**src/rtl/rv32i_pkg.sv**
```systemverilog
// Shared RV32I fetch definitions: next-PC select codes, fetch FSM states, NOP word and default reset PC.
// The FAULT state exists only when IFU_MISALIGN_TRAP_EN is defined.
package rv32i_pkg;

    typedef enum logic [1:0] {
        PC_PLUS4  = 2'b00,
        PC_BRANCH = 2'b01,
        PC_JAL    = 2'b10,
        PC_JALR   = 2'b11
    } pc_src_e;

`ifdef IFU_MISALIGN_TRAP_EN
    typedef enum logic [1:0] {
        IDLE  = 2'b00,
        FETCH = 2'b01,
        HOLD  = 2'b10,
        FAULT = 2'b11
    } ifu_state_e;
`else
    typedef enum logic [1:0] {
        IDLE  = 2'b00,
        FETCH = 2'b01,
        HOLD  = 2'b10
    } ifu_state_e;
`endif

    localparam logic [31:0] NOP_INSTR        = 32'h0000_0013;
    localparam logic [31:0] RESET_PC_DEFAULT = 32'h0000_0000;

endpackage

```
**src/rtl/instr_fetch_unit_if.sv**
```systemverilog
// Instruction-memory read bus between the fetch unit (master) and the memory (slave).
interface instr_fetch_unit_if;
    logic        imem_req;
    logic [31:0] imem_addr;
    logic        imem_ready;
    logic [31:0] imem_rdata;

    modport master (
        output imem_req,
        output imem_addr,
        input  imem_ready,
        input  imem_rdata
    );

    modport slave (
        input  imem_req,
        input  imem_addr,
        output imem_ready,
        output imem_rdata
    );
endinterface

```
**src/rtl/instr_fetch_unit_next_pc_sel.sv**
```systemverilog
// Combinational next-PC selection. Without IFU_MISALIGN_TRAP_EN the result is forced word-aligned;
// with it the raw target is passed on so the fetch unit can trap on misalignment.
module next_pc_sel
    import rv32i_pkg::*;
(
    input  logic [31:0] pc,
    input  logic [1:0]  pc_src,
    input  logic        branch_taken,
    input  logic [31:0] branch_target,
    input  logic [31:0] jal_target,
    input  logic [31:0] jalr_target,
    output logic [31:0] next_pc
);

    logic [31:0] raw_pc;

    always_comb begin
        raw_pc = pc + 32'd4;
        case (pc_src_e'(pc_src))
            PC_PLUS4:  raw_pc = pc + 32'd4;
            PC_BRANCH: raw_pc = branch_taken ? branch_target : (pc + 32'd4);
            PC_JAL:    raw_pc = jal_target;
            PC_JALR:   raw_pc = jalr_target & ~32'd1;
            default:   raw_pc = pc + 32'd4;
        endcase
    end

`ifdef IFU_MISALIGN_TRAP_EN
    assign next_pc = raw_pc;
`else
    assign next_pc = raw_pc & ~32'd3;
`endif

endmodule

```
**src/rtl/instr_fetch_unit.sv**
```systemverilog
// RV32I instruction fetch unit: IDLE -> FETCH -> HOLD loop with next-PC selection on advance.
// Optional misaligned-target trap (FAULT state, sticky until reset) under IFU_MISALIGN_TRAP_EN.
module instr_fetch_unit
    import rv32i_pkg::*;
#(
    parameter logic [31:0] RESET_PC = RESET_PC_DEFAULT
) (
    input  logic                       clk,
    input  logic                       rst,
    input  logic [1:0]                 pc_src,
    input  logic                       branch_taken,
    input  logic [31:0]                branch_target,
    input  logic [31:0]                jal_target,
    input  logic [31:0]                jalr_target,
    input  logic                       advance,
    instr_fetch_unit_if.master         imem,
    output logic [31:0]                instr,
    output logic                       instr_valid,
    output logic [6:0]                 opcode,
    output logic [31:0]                pc,
    output logic [31:0]                pc_plus4,
    output logic                       fetch_fault
);

    ifu_state_e  state_q, state_d;
    logic [31:0] pc_q, pc_d;
    logic [31:0] instr_q, instr_d;
    logic [31:0] next_pc;

    next_pc_sel u_next_pc_sel (
        .pc            (pc_q),
        .pc_src        (pc_src),
        .branch_taken  (branch_taken),
        .branch_target (branch_target),
        .jal_target    (jal_target),
        .jalr_target   (jalr_target),
        .next_pc       (next_pc)
    );

    always_ff @(posedge clk or posedge rst) begin
        if (rst) begin
            state_q <= IDLE;
            pc_q    <= RESET_PC;
            instr_q <= NOP_INSTR;
        end else begin
            state_q <= state_d;
            pc_q    <= pc_d;
            instr_q <= instr_d;
        end
    end

    always_comb begin
        state_d = state_q;
        pc_d    = pc_q;
        instr_d = instr_q;
        case (state_q)
            IDLE: state_d = FETCH;
            FETCH: begin
                if (imem.imem_ready) begin
                    state_d = HOLD;
                    instr_d = imem.imem_rdata;
                end
            end
            HOLD: begin
                if (advance) begin
`ifdef IFU_MISALIGN_TRAP_EN
                    // pc keeps the faulting instruction's address for the trap handler
                    if (next_pc[1:0] != 2'b00) begin
                        state_d = FAULT;
                    end else begin
                        pc_d    = next_pc;
                        state_d = FETCH;
                    end
`else
                    pc_d    = next_pc;
                    state_d = FETCH;
`endif
                end
            end
`ifdef IFU_MISALIGN_TRAP_EN
            FAULT: state_d = FAULT;
`endif
            default: state_d = IDLE;
        endcase
    end

    assign imem.imem_req  = (state_q == FETCH);
    assign imem.imem_addr = pc_q;
    assign instr          = instr_q;
    assign instr_valid    = (state_q == HOLD);
    assign opcode         = instr_q[6:0];
    assign pc             = pc_q;
    assign pc_plus4       = pc_q + 32'd4;

`ifdef IFU_MISALIGN_TRAP_EN
    assign fetch_fault = (state_q == FAULT);
`else
    assign fetch_fault = 1'b0;
`endif

endmodule

```
**src/flat_wrapper.sv**
```systemverilog
// flat-port wrapper written by rule: the top's interface ports become plain ports
module instr_fetch_unit_flat import rv32i_pkg::*;
#(
    parameter logic [31:0] RESET_PC = RESET_PC_DEFAULT
)
  (clk, rst, pc_src, branch_taken, branch_target, jal_target, jalr_target, advance, instr, instr_valid, opcode, pc, pc_plus4, fetch_fault, imem_imem_req, imem_imem_addr, imem_imem_ready, imem_imem_rdata);
  instr_fetch_unit_if imem_i ();
  input  logic clk;
  input  logic rst;
  input  logic [1:0] pc_src;
  input  logic branch_taken;
  input  logic [31:0] branch_target;
  input  logic [31:0] jal_target;
  input  logic [31:0] jalr_target;
  input  logic advance;
  output logic [31:0] instr;
  output logic instr_valid;
  output logic [6:0] opcode;
  output logic [31:0] pc;
  output logic [31:0] pc_plus4;
  output logic fetch_fault;
  output wire logic [$bits(imem_i.imem_req)-1:0] imem_imem_req;
  output wire logic [$bits(imem_i.imem_addr)-1:0] imem_imem_addr;
  input wire logic [$bits(imem_i.imem_ready)-1:0] imem_imem_ready;
  input wire logic [$bits(imem_i.imem_rdata)-1:0] imem_imem_rdata;
  assign imem_imem_req = imem_i.imem_req;
  assign imem_imem_addr = imem_i.imem_addr;
  assign imem_i.imem_ready = imem_imem_ready;
  assign imem_i.imem_rdata = imem_imem_rdata;
  instr_fetch_unit #(.RESET_PC(RESET_PC)) u_core (.clk(clk), .rst(rst), .pc_src(pc_src), .branch_taken(branch_taken), .branch_target(branch_target), .jal_target(jal_target), .jalr_target(jalr_target), .advance(advance), .imem(imem_i), .instr(instr), .instr_valid(instr_valid), .opcode(opcode), .pc(pc), .pc_plus4(pc_plus4), .fetch_fault(fetch_fault));
endmodule
```
**config.mk**
```make
export PLATFORM = asap7
export DESIGN_NAME = instr_fetch_unit_flat
export DESIGN_NICKNAME = d
export VERILOG_FILES = /design/src/rtl/rv32i_pkg.sv /design/src/rtl/instr_fetch_unit_if.sv /design/src/rtl/instr_fetch_unit_next_pc_sel.sv /design/src/rtl/instr_fetch_unit.sv /design/src/flat_wrapper.sv
export SDC_FILE = /design/constraint.sdc
export NUM_CORES = 1
export LEC_CHECK = 0
export BUFFER_PORTS_ARGS = -buffer_cell BUFx2_ASAP7_75t_R
export CAP_MARGIN = 10
export CORE_AREA = 1 1 17.4 17.6
export CORNER = BC
export DETAILED_ROUTE_END_ITERATION = 10
export DIE_AREA = 0 0 18.4 18.6
export GPL_TIMING_DRIVEN = 0
export PLACE_DENSITY = 0.52
export SYNTH_ARGS = -nofsm -noshare
export SYNTH_HDL_FRONTEND = slang
export SYNTH_HIERARCHICAL = 1
export SYNTH_MINIMUM_KEEP_SIZE = 0
export SYNTH_SLANG_ARGS = --single-unit
```
**constraint.sdc**
```tcl
# times in ps, capacitances in fF
create_clock -name clk -period 340 [get_ports clk]
set_input_delay 68 -clock clk [delete_from_list [all_inputs] [get_ports clk]]
set_output_delay 68 -clock clk [all_outputs]
set_load 1 [all_outputs]
```
==> impl_metrics.csv, run 1 <==
group,metric,value,unit
power_and_ir_drop,power.density,23800,nW/um2
cells_and_area,drive_above_1_share,56.6,%
critical_path,required,272,ps
cells_and_area,nNetsFinal,1118,
logic_synthesis,synthFlopType,"DFFASRHQNx1",
logic_synthesis,syn_inst,619,
power_and_ir_drop,leakagePower,0.0589,uW
die,core,269,um2
sta,fin_crit_sh,99.7,%
clocking,cts-buffers-inserted,9,
flow_run,drv_cap,0,
placed_design,place_hpwl,1980,um
critical_path,cpPeakStageDelay,51,ps
route,vias,7058,
logic_synthesis,synthTopCellsByCount,"INVx1 (83), BUFx2 (76), OA21x2 (75)",
global_routing,grt_util_m3,15.9,%
global_routing,overflow,0,
sta,fmax,2950,MHz
critical_path,worstPathArrival,271,ps
placed_design,dpl-instance-area,105,um2
cells_and_area,areaGrowthSynthToFinish,37.8,%
logic_synthesis,ys_ff_latch,66,
logic_synthesis,synthArstFlopShare,100,%
cells_and_area,nFillCells,1480,
route,drt-total-wl,2490,um
clocking,clkSlewWorstSetupHoldPaths,20,ps
sta,slew_headroom,68.9,%
die,io_pins,273,
sta,drv_slew,0,
route,wire_per_inst,2.25,um
clocking,postCtsHoldBufs,0,
route,drc,0,
global_routing,top_usage_layer,"M2",
logic_synthesis,synth_warnings,34,
placed_design,portBuffers,264,
sta,hold_viol_final,0,
power_and_ir_drop,peakVddDrop,6350,uV
cells_and_area,layoutNonFillerInstCount,1110,
clocking,cts-htree-levels,3,
hold_path,hp-class,"in2reg",
global_routing,grt_usage,8.59,%
critical_path,critPathMostFrequentCell,"OR5x1",
cells_and_area,n_antenna_cell,0,
critical_path,critPathKind,"reg2out",
logic_synthesis,synth_top_area_share,31.8,%
placed_design,place_congestion,0.545,
die,die_h,18.6,um
cells_and_area,final_area,109,um2
sta,worst_clock_skew,3.28,ps
sta,rsz0062_at_grt,"true",
route,ant_nets,0,
logic_synthesis,synth.area.top_cells,"DFFASRHQNx1 (32%), OA21x2 (9.7%), BUFx2 (7.0%)",
critical_path,cp.buffers_inverters,1,
critical_path,cp_top_family,"simple AND/OR/NAND/NOR gates",
die,rows,61,
placed_design,place_ws,19.1,ps
global_routing,m2_usage,19.6,%
logic_synthesis,ys_seq_area_share,31.8,%
clocking,clock_latency,47,ps
run_status,outcome,"finished clean",
die,die_area,342,um2
cells_and_area,fin_util,40.3,%
logic_synthesis,synth_top_cell_by_area,"DFFASRHQNx1",
die,start_util,29.2,%
logic_synthesis,avgSynthCellArea,0.127,um2
critical_path,crit_slowest_cell,"DFFASRHQNx1",
logic_synthesis,netlist_area,78.8,um2
placed_design,dpl.cell_count,1072,
clocking,cts.sinks,66,
sta,worstMarginPinSlew,99.5,ps
clocking,clockBufferDepth,2,
sta,setup_viol,0,
route,drtIter0Drc,115,
global_routing,first_global_vias,6668,
critical_path,crit_path_start_kind,"flop",
sta,fin_crit,339,ps
critical_path,path_max_fanout,4,
sta,timing.final.ws_setup,1.09,ps
clocking,cts_tree,"done",
route,vias_per_cell,6.36,
route,drtPass1Iterations,4,
global_routing,grt_pass1_wl,3690,um
global_routing,use_m4,4.06,%
logic_synthesis,yosysMostFrequentCell,"INVx1",
die,dieWidth,18.4,um
clocking,cts_root_buf,"BUFx4",
logic_synthesis,synth_cell_types,38,
critical_path,endpoint_kind,"output port",
critical_path,crit_chain,"OR5x1 > OR4x2 > OR3x2 > OR5x1 > OA21x2 > BUFx3",
global_routing,grt_max_degree,40,
==> power breakdown <==
| group | total, uW | switching, uW | internal (uW) |
|---|---|---|---|
| Combinational | 1720 | 748 | 975 |
| Sequential | 647 | 123 | 524 |
| Clock | 215 | 118 | 96.7 |
| Total | 2580 | 988 | 1600 |
==> flip-flops by register name, indices dropped and copies added (netlist names) <==
| signal | cells |
|---|---|
| u_core/instr | 32 |
| u_core/state_q | 2 |
| u_core/imem.imem_addr | 32 |
==> layout make-up <==
type / count / area, um2 / area share [%]
multi-input cells: 387 / 44.0 / 40.5
flip-flops and latches: 66 / 25.0 / 23.1
repair buffers: 288 / 21.7 / 20.0
plain buffers: 79 / 5.92 / 5.45
inverters: 83 / 3.66 / 3.37
well taps: 122 / 3.56 / 3.28
tie cells: 69 / 3.02 / 2.78
clock buffers: 11 / 1.22 / 1.13
clock inverters: 5 / 0.452 / 0.416
==> path summary, 6_finish.rpt <==
path | slack, ps | from | depth (start not counted) | end
worst max-delay path | 1 | u_core/imem.imem_addr[2] | 6 | pc_plus4[24]
worst min-delay path | 31 | imem_imem_rdata[0] | 2 | u_core/instr[0]
worst max register to register | 54 | u_core/imem.imem_addr[2] | 9 | u_core/imem.imem_addr[21]
worst min register to register | 48 | u_core/instr[24] | 2 | u_core/instr[24]
max in group asynchronous | 231 | rst | 3 | u_core/imem.imem_addr[23]
min in group asynchronous | 40 | rst | 2 | u_core/instr[10]
==> timing repair <==
item,CTS,global route
pin swaps,7,13
gates cloned,0,0
setup buffers,17,6
endpoints found under the setup margin,9,9
hold endpoints to repair,0,0
gates resized for setup,4,4
==> cell families after synthesis <==
family	Yosys count	share of synthesized area [%]
simple gates	151	19.7
xor+xnor	40	8.23
flops	66	31.8
compound gates	196	27.9
other cells	3	0.167
buf+inv	163	12.3
==> placed cells by master (no fill, tap or decap), drive strengths merged, types with 2 or more instances in the layout <==
master | netlist | final
AND2 | 24 | 24
AND3 | 16 | 16
AND4 | 7 | 7
AND5 | 13 | 13
AO21 | 57 | 57
AO22 | 22 | 22
AO222 | 18 | 18
AO32 | 4 | 4
AOI21 | 8 | 8
BUF | 80 | 378
DFFASRHQN | 66 | 66
INV | 83 | 88
NAND2 | 43 | 43
NAND3 | 4 | 4
NOR2 | 5 | 5
OA21 | 75 | 75
OA211 | 2 | 2
OA31 | 3 | 3
OAI21 | 4 | 4
OR2 | 4 | 4
OR3 | 17 | 17
OR4 | 10 | 10
OR5 | 7 | 7
TIEHI | 1 | 66
TIELO | 2 | 3
XNOR2 | 25 | 25
XOR2 | 15 | 15
==> layer usage <==
layer  wire [um]  share of wire, %
M7             0                 0
M6             0                 0
M5           117               4.7
M4           271                11
M3          1100                44
M2           999                40
==> stage by stage <==
step / setup TNS, ps / hold slack, ps / total power (uW)
2_1_floorplan: 0 / 46.9 / 1810
3_3_place_gp: 0 / 47.8 / 2340
3_5_place_dp: 0 / 47.8 / 2340
4_1_cts: -4.15 / 29.7 / 2600
5_1_grt: -21.8 / 27.6 / 2700
6_report: 0 / 31.2 / 2580
==> worst register-to-register path, stage delays in order, from the launching register on <==
cell and delay [ps]:
DFFASRHQNx1 51, BUFx3 19, INVx1 17, BUFx6f 20, AND5x2 38, AND3x1 40
AND5x1 35, XOR2x1 17, AO222x2 21, OA21x2 15
(Power assumes the default switching activity.)
==> inputs of run 2 (changes only) <==
Settings changed: CORE_AREA 1 1 17.4 17.6 to 1 1 14.8 20.5, CTS_CLUSTER_SIZE set to 25, DIE_AREA 0 0 18.4 18.6 to 0 0 15.8 21.5.
==> run 2 against run 1 <==
Net effect: maximum frequency up 1.0%; global-route usage up 0.31 points; hold slack better by 1.0 ps; critical endpoint is now pc_plus4[22]; utilization up 1.0 points.
==> impl_metrics.csv, run 2 (synthesis results as in run 1) <==
group,metric,value,unit
sta,fin_crit_sh,98.7,%
die,core,264,um2
cells_and_area,final_common_cell,"BUFx2",
sta,fmax,2980,MHz
route,ant_nets,0,
cells_and_area,n_antenna_cell,0,
route,drt-total-wl,2510,um
critical_path,r2r_start,"u_core/imem.imem_addr[2]",
critical_path,cpPeakStageDelay,49,ps
die,dieWidth,15.8,um
clocking,cts_tree,"done",
global_routing,overflow,0,
critical_path,crit_slowest_cell,"DFFASRHQNx1",
sta,hold_viol_final,0,
die,rows,71,
placed_design,place_ws,21.4,ps
sta,whs,32.2,ps
global_routing,grt_max_degree,36,
critical_path,endpoint_kind,"output port",
clocking,cts-htree-levels,3,
route,drtPass1Iterations,4,
critical_path,worstPathArrival,267,ps
die,die_h,21.5,um
cells_and_area,areaGrowthSynthToFinish,38.3,%
clocking,clock_latency,48,ps
critical_path,r2r_slack,56,ps
cells_and_area,final_cell_mix,"BUFx2 (337), INVx1 (81), OA21x2 (75)",
run_status,outcome,"finished clean",
placed_design,place_congestion,0.554,
flow_run,drv_cap,0,
hold_path,hp-start,"imem_imem_rdata[23]",
cells_and_area,fin_util,41.3,%
route,wl_m2,853,um
critical_path,timing.rr.end,"u_core/imem.imem_addr[21]",
power_and_ir_drop,leakagePower,0.0585,uW
critical_path,crit_chain,"OR5x1 > OR4x2 > BUFx3 > OR2x2 > OR4x1 > OA21x2 > BUFx2",
clocking,clockBufferDepth,2,
sta,timing.final.ws_setup,4.56,ps
clocking,cts.sinks,66,
route,drtIter0Drc,100,
route,drc,0,
global_routing,grt_usage,8.90,%
route,wl_m3,1280,um
route,vias_per_cell,6.27,
die,start_util,29.8,%
critical_path,required,272,ps
sta,slew_headroom,58.7,%
global_routing,first_global_vias,6918,
placed_design,place_hpwl,2060,um
hold_path,whs_path_depth,2,
critical_path,path_max_fanout,3,
sta,rsz0062_at_grt,"true",
hold_path,hp-class,"in2reg",
clocking,postCtsHoldBufs,0,
sta,drv_slew,0,
sta,worst_clock_skew,2.84,ps
sta,fin_setup_tns,0,ps
clocking,clkSlewWorstSetupHoldPaths,18,ps
route,routed-wl-m4,240,um
die,die_area,340,um2
route,wire_per_inst,2.23,um
clocking,cts_root_buf,"BUFx4",
sta,setup_viol,0,
power_and_ir_drop,peakVddDrop,4050,uV
cells_and_area,nNetsFinal,1115,
power_and_ir_drop,power.density,23800,nW/um2
critical_path,critPathKind,"reg2out",
critical_path,crit_path_start_kind,"flop",
sta,worstMarginPinSlew,132,ps
clocking,cts-buffers-inserted,9,
cells_and_area,nFillCells,1511,
hold_path,hold-path-endpoint,"u_core/instr[23]",
placed_design,portBuffers,264,
global_routing,grt_pass1_wl,3750,um
sta,fin_crit,335,ps
route,vias,7070,
cells_and_area,drive_above_1_share,56.5,%
critical_path,ff2ff_path_depth,9,
die,io_pins,273,
-- run 2: area by class of cell --
class / count / area [um2] / area share, %
timing repair buffer: 285 / 21.4 / 19.7
buffer: 79 / 5.92 / 5.43
inverter: 83 / 3.66 / 3.36
multi-input combinational: 387 / 44.0 / 40.4
tie: 69 / 3.02 / 2.77
sequential: 66 / 25.0 / 23.0
tap: 142 / 4.14 / 3.80
clock buffer: 11 / 1.33 / 1.22
clock inverter: 5 / 0.437 / 0.401
-- run 2: worst max path at each step --
stage / startpoint / to / slack [ps] / depth (start not counted)
final: u_core/imem.imem_addr[6] / pc_plus4[22] / 5 / 7
after global routing: u_core/imem.imem_addr[3] / pc_plus4[31] / -7 / 6
after CTS: u_core/imem.imem_addr[3] / pc_plus4[31] / -4 / 7
after detailed placement: u_core/imem.imem_addr[2] / pc_plus4[31] / 21 / 7
after global placement: u_core/imem.imem_addr[2] / pc_plus4[31] / 21 / 7
after floorplan: u_core/imem.imem_addr[2] / pc_plus4[31] / 53 / 6
-- run 2: repair_timing --
| item | 4_1_cts | 5_1_grt |
|---|---|---|
| setup buffers | 18 | 2 |
| pin swaps | 7 | 10 |
| setup endpoints to repair | 9 | 8 |
| resized for setup | 4 | 4 |
-- run 2: stage by stage --
step           cell area (um2)  cells  power (uW)
2_1_floorplan             81.7    685        1810
3_3_place_gp               105   1091        2350
3_5_place_dp               105   1092        2350
4_1_cts                    109   1126        2620
5_1_grt                    109   1127        2710
6_report                   109   1127        2590
-- run 2: power breakdown --
part | total [uW] | leakage (uW) | internal, uW | switching, uW
registers | 645 | 0.00805 | 524 | 120
logic | 1730 | 0.0491 | 973 | 754
clock network | 221 | 0.00139 | 105 | 116
-- run 2: critical path: cells and delay by family, from the launching register on --
family / cells / cell delay, ps
AND/OR/NAND/NOR: 4 / 122
flip-flops: 1 / 49
buffers and inverters: 2 / 30
AO/OA/AOI/OAI: 1 / 15
-- run 2: routing by layer --
metal | vias to the layer above | share of wire (%) | track usage (%)
M1 | 2760 | - | -
M2 | 3761 | 34 | 17.0
M3 | 414 | 51 | 19.3
M4 | 133 | 9.6 | 3.66
M5 | 2 | 5.3 | 3.30
M6 | 0 | 0 | 0
M7 | - | 0 | 0
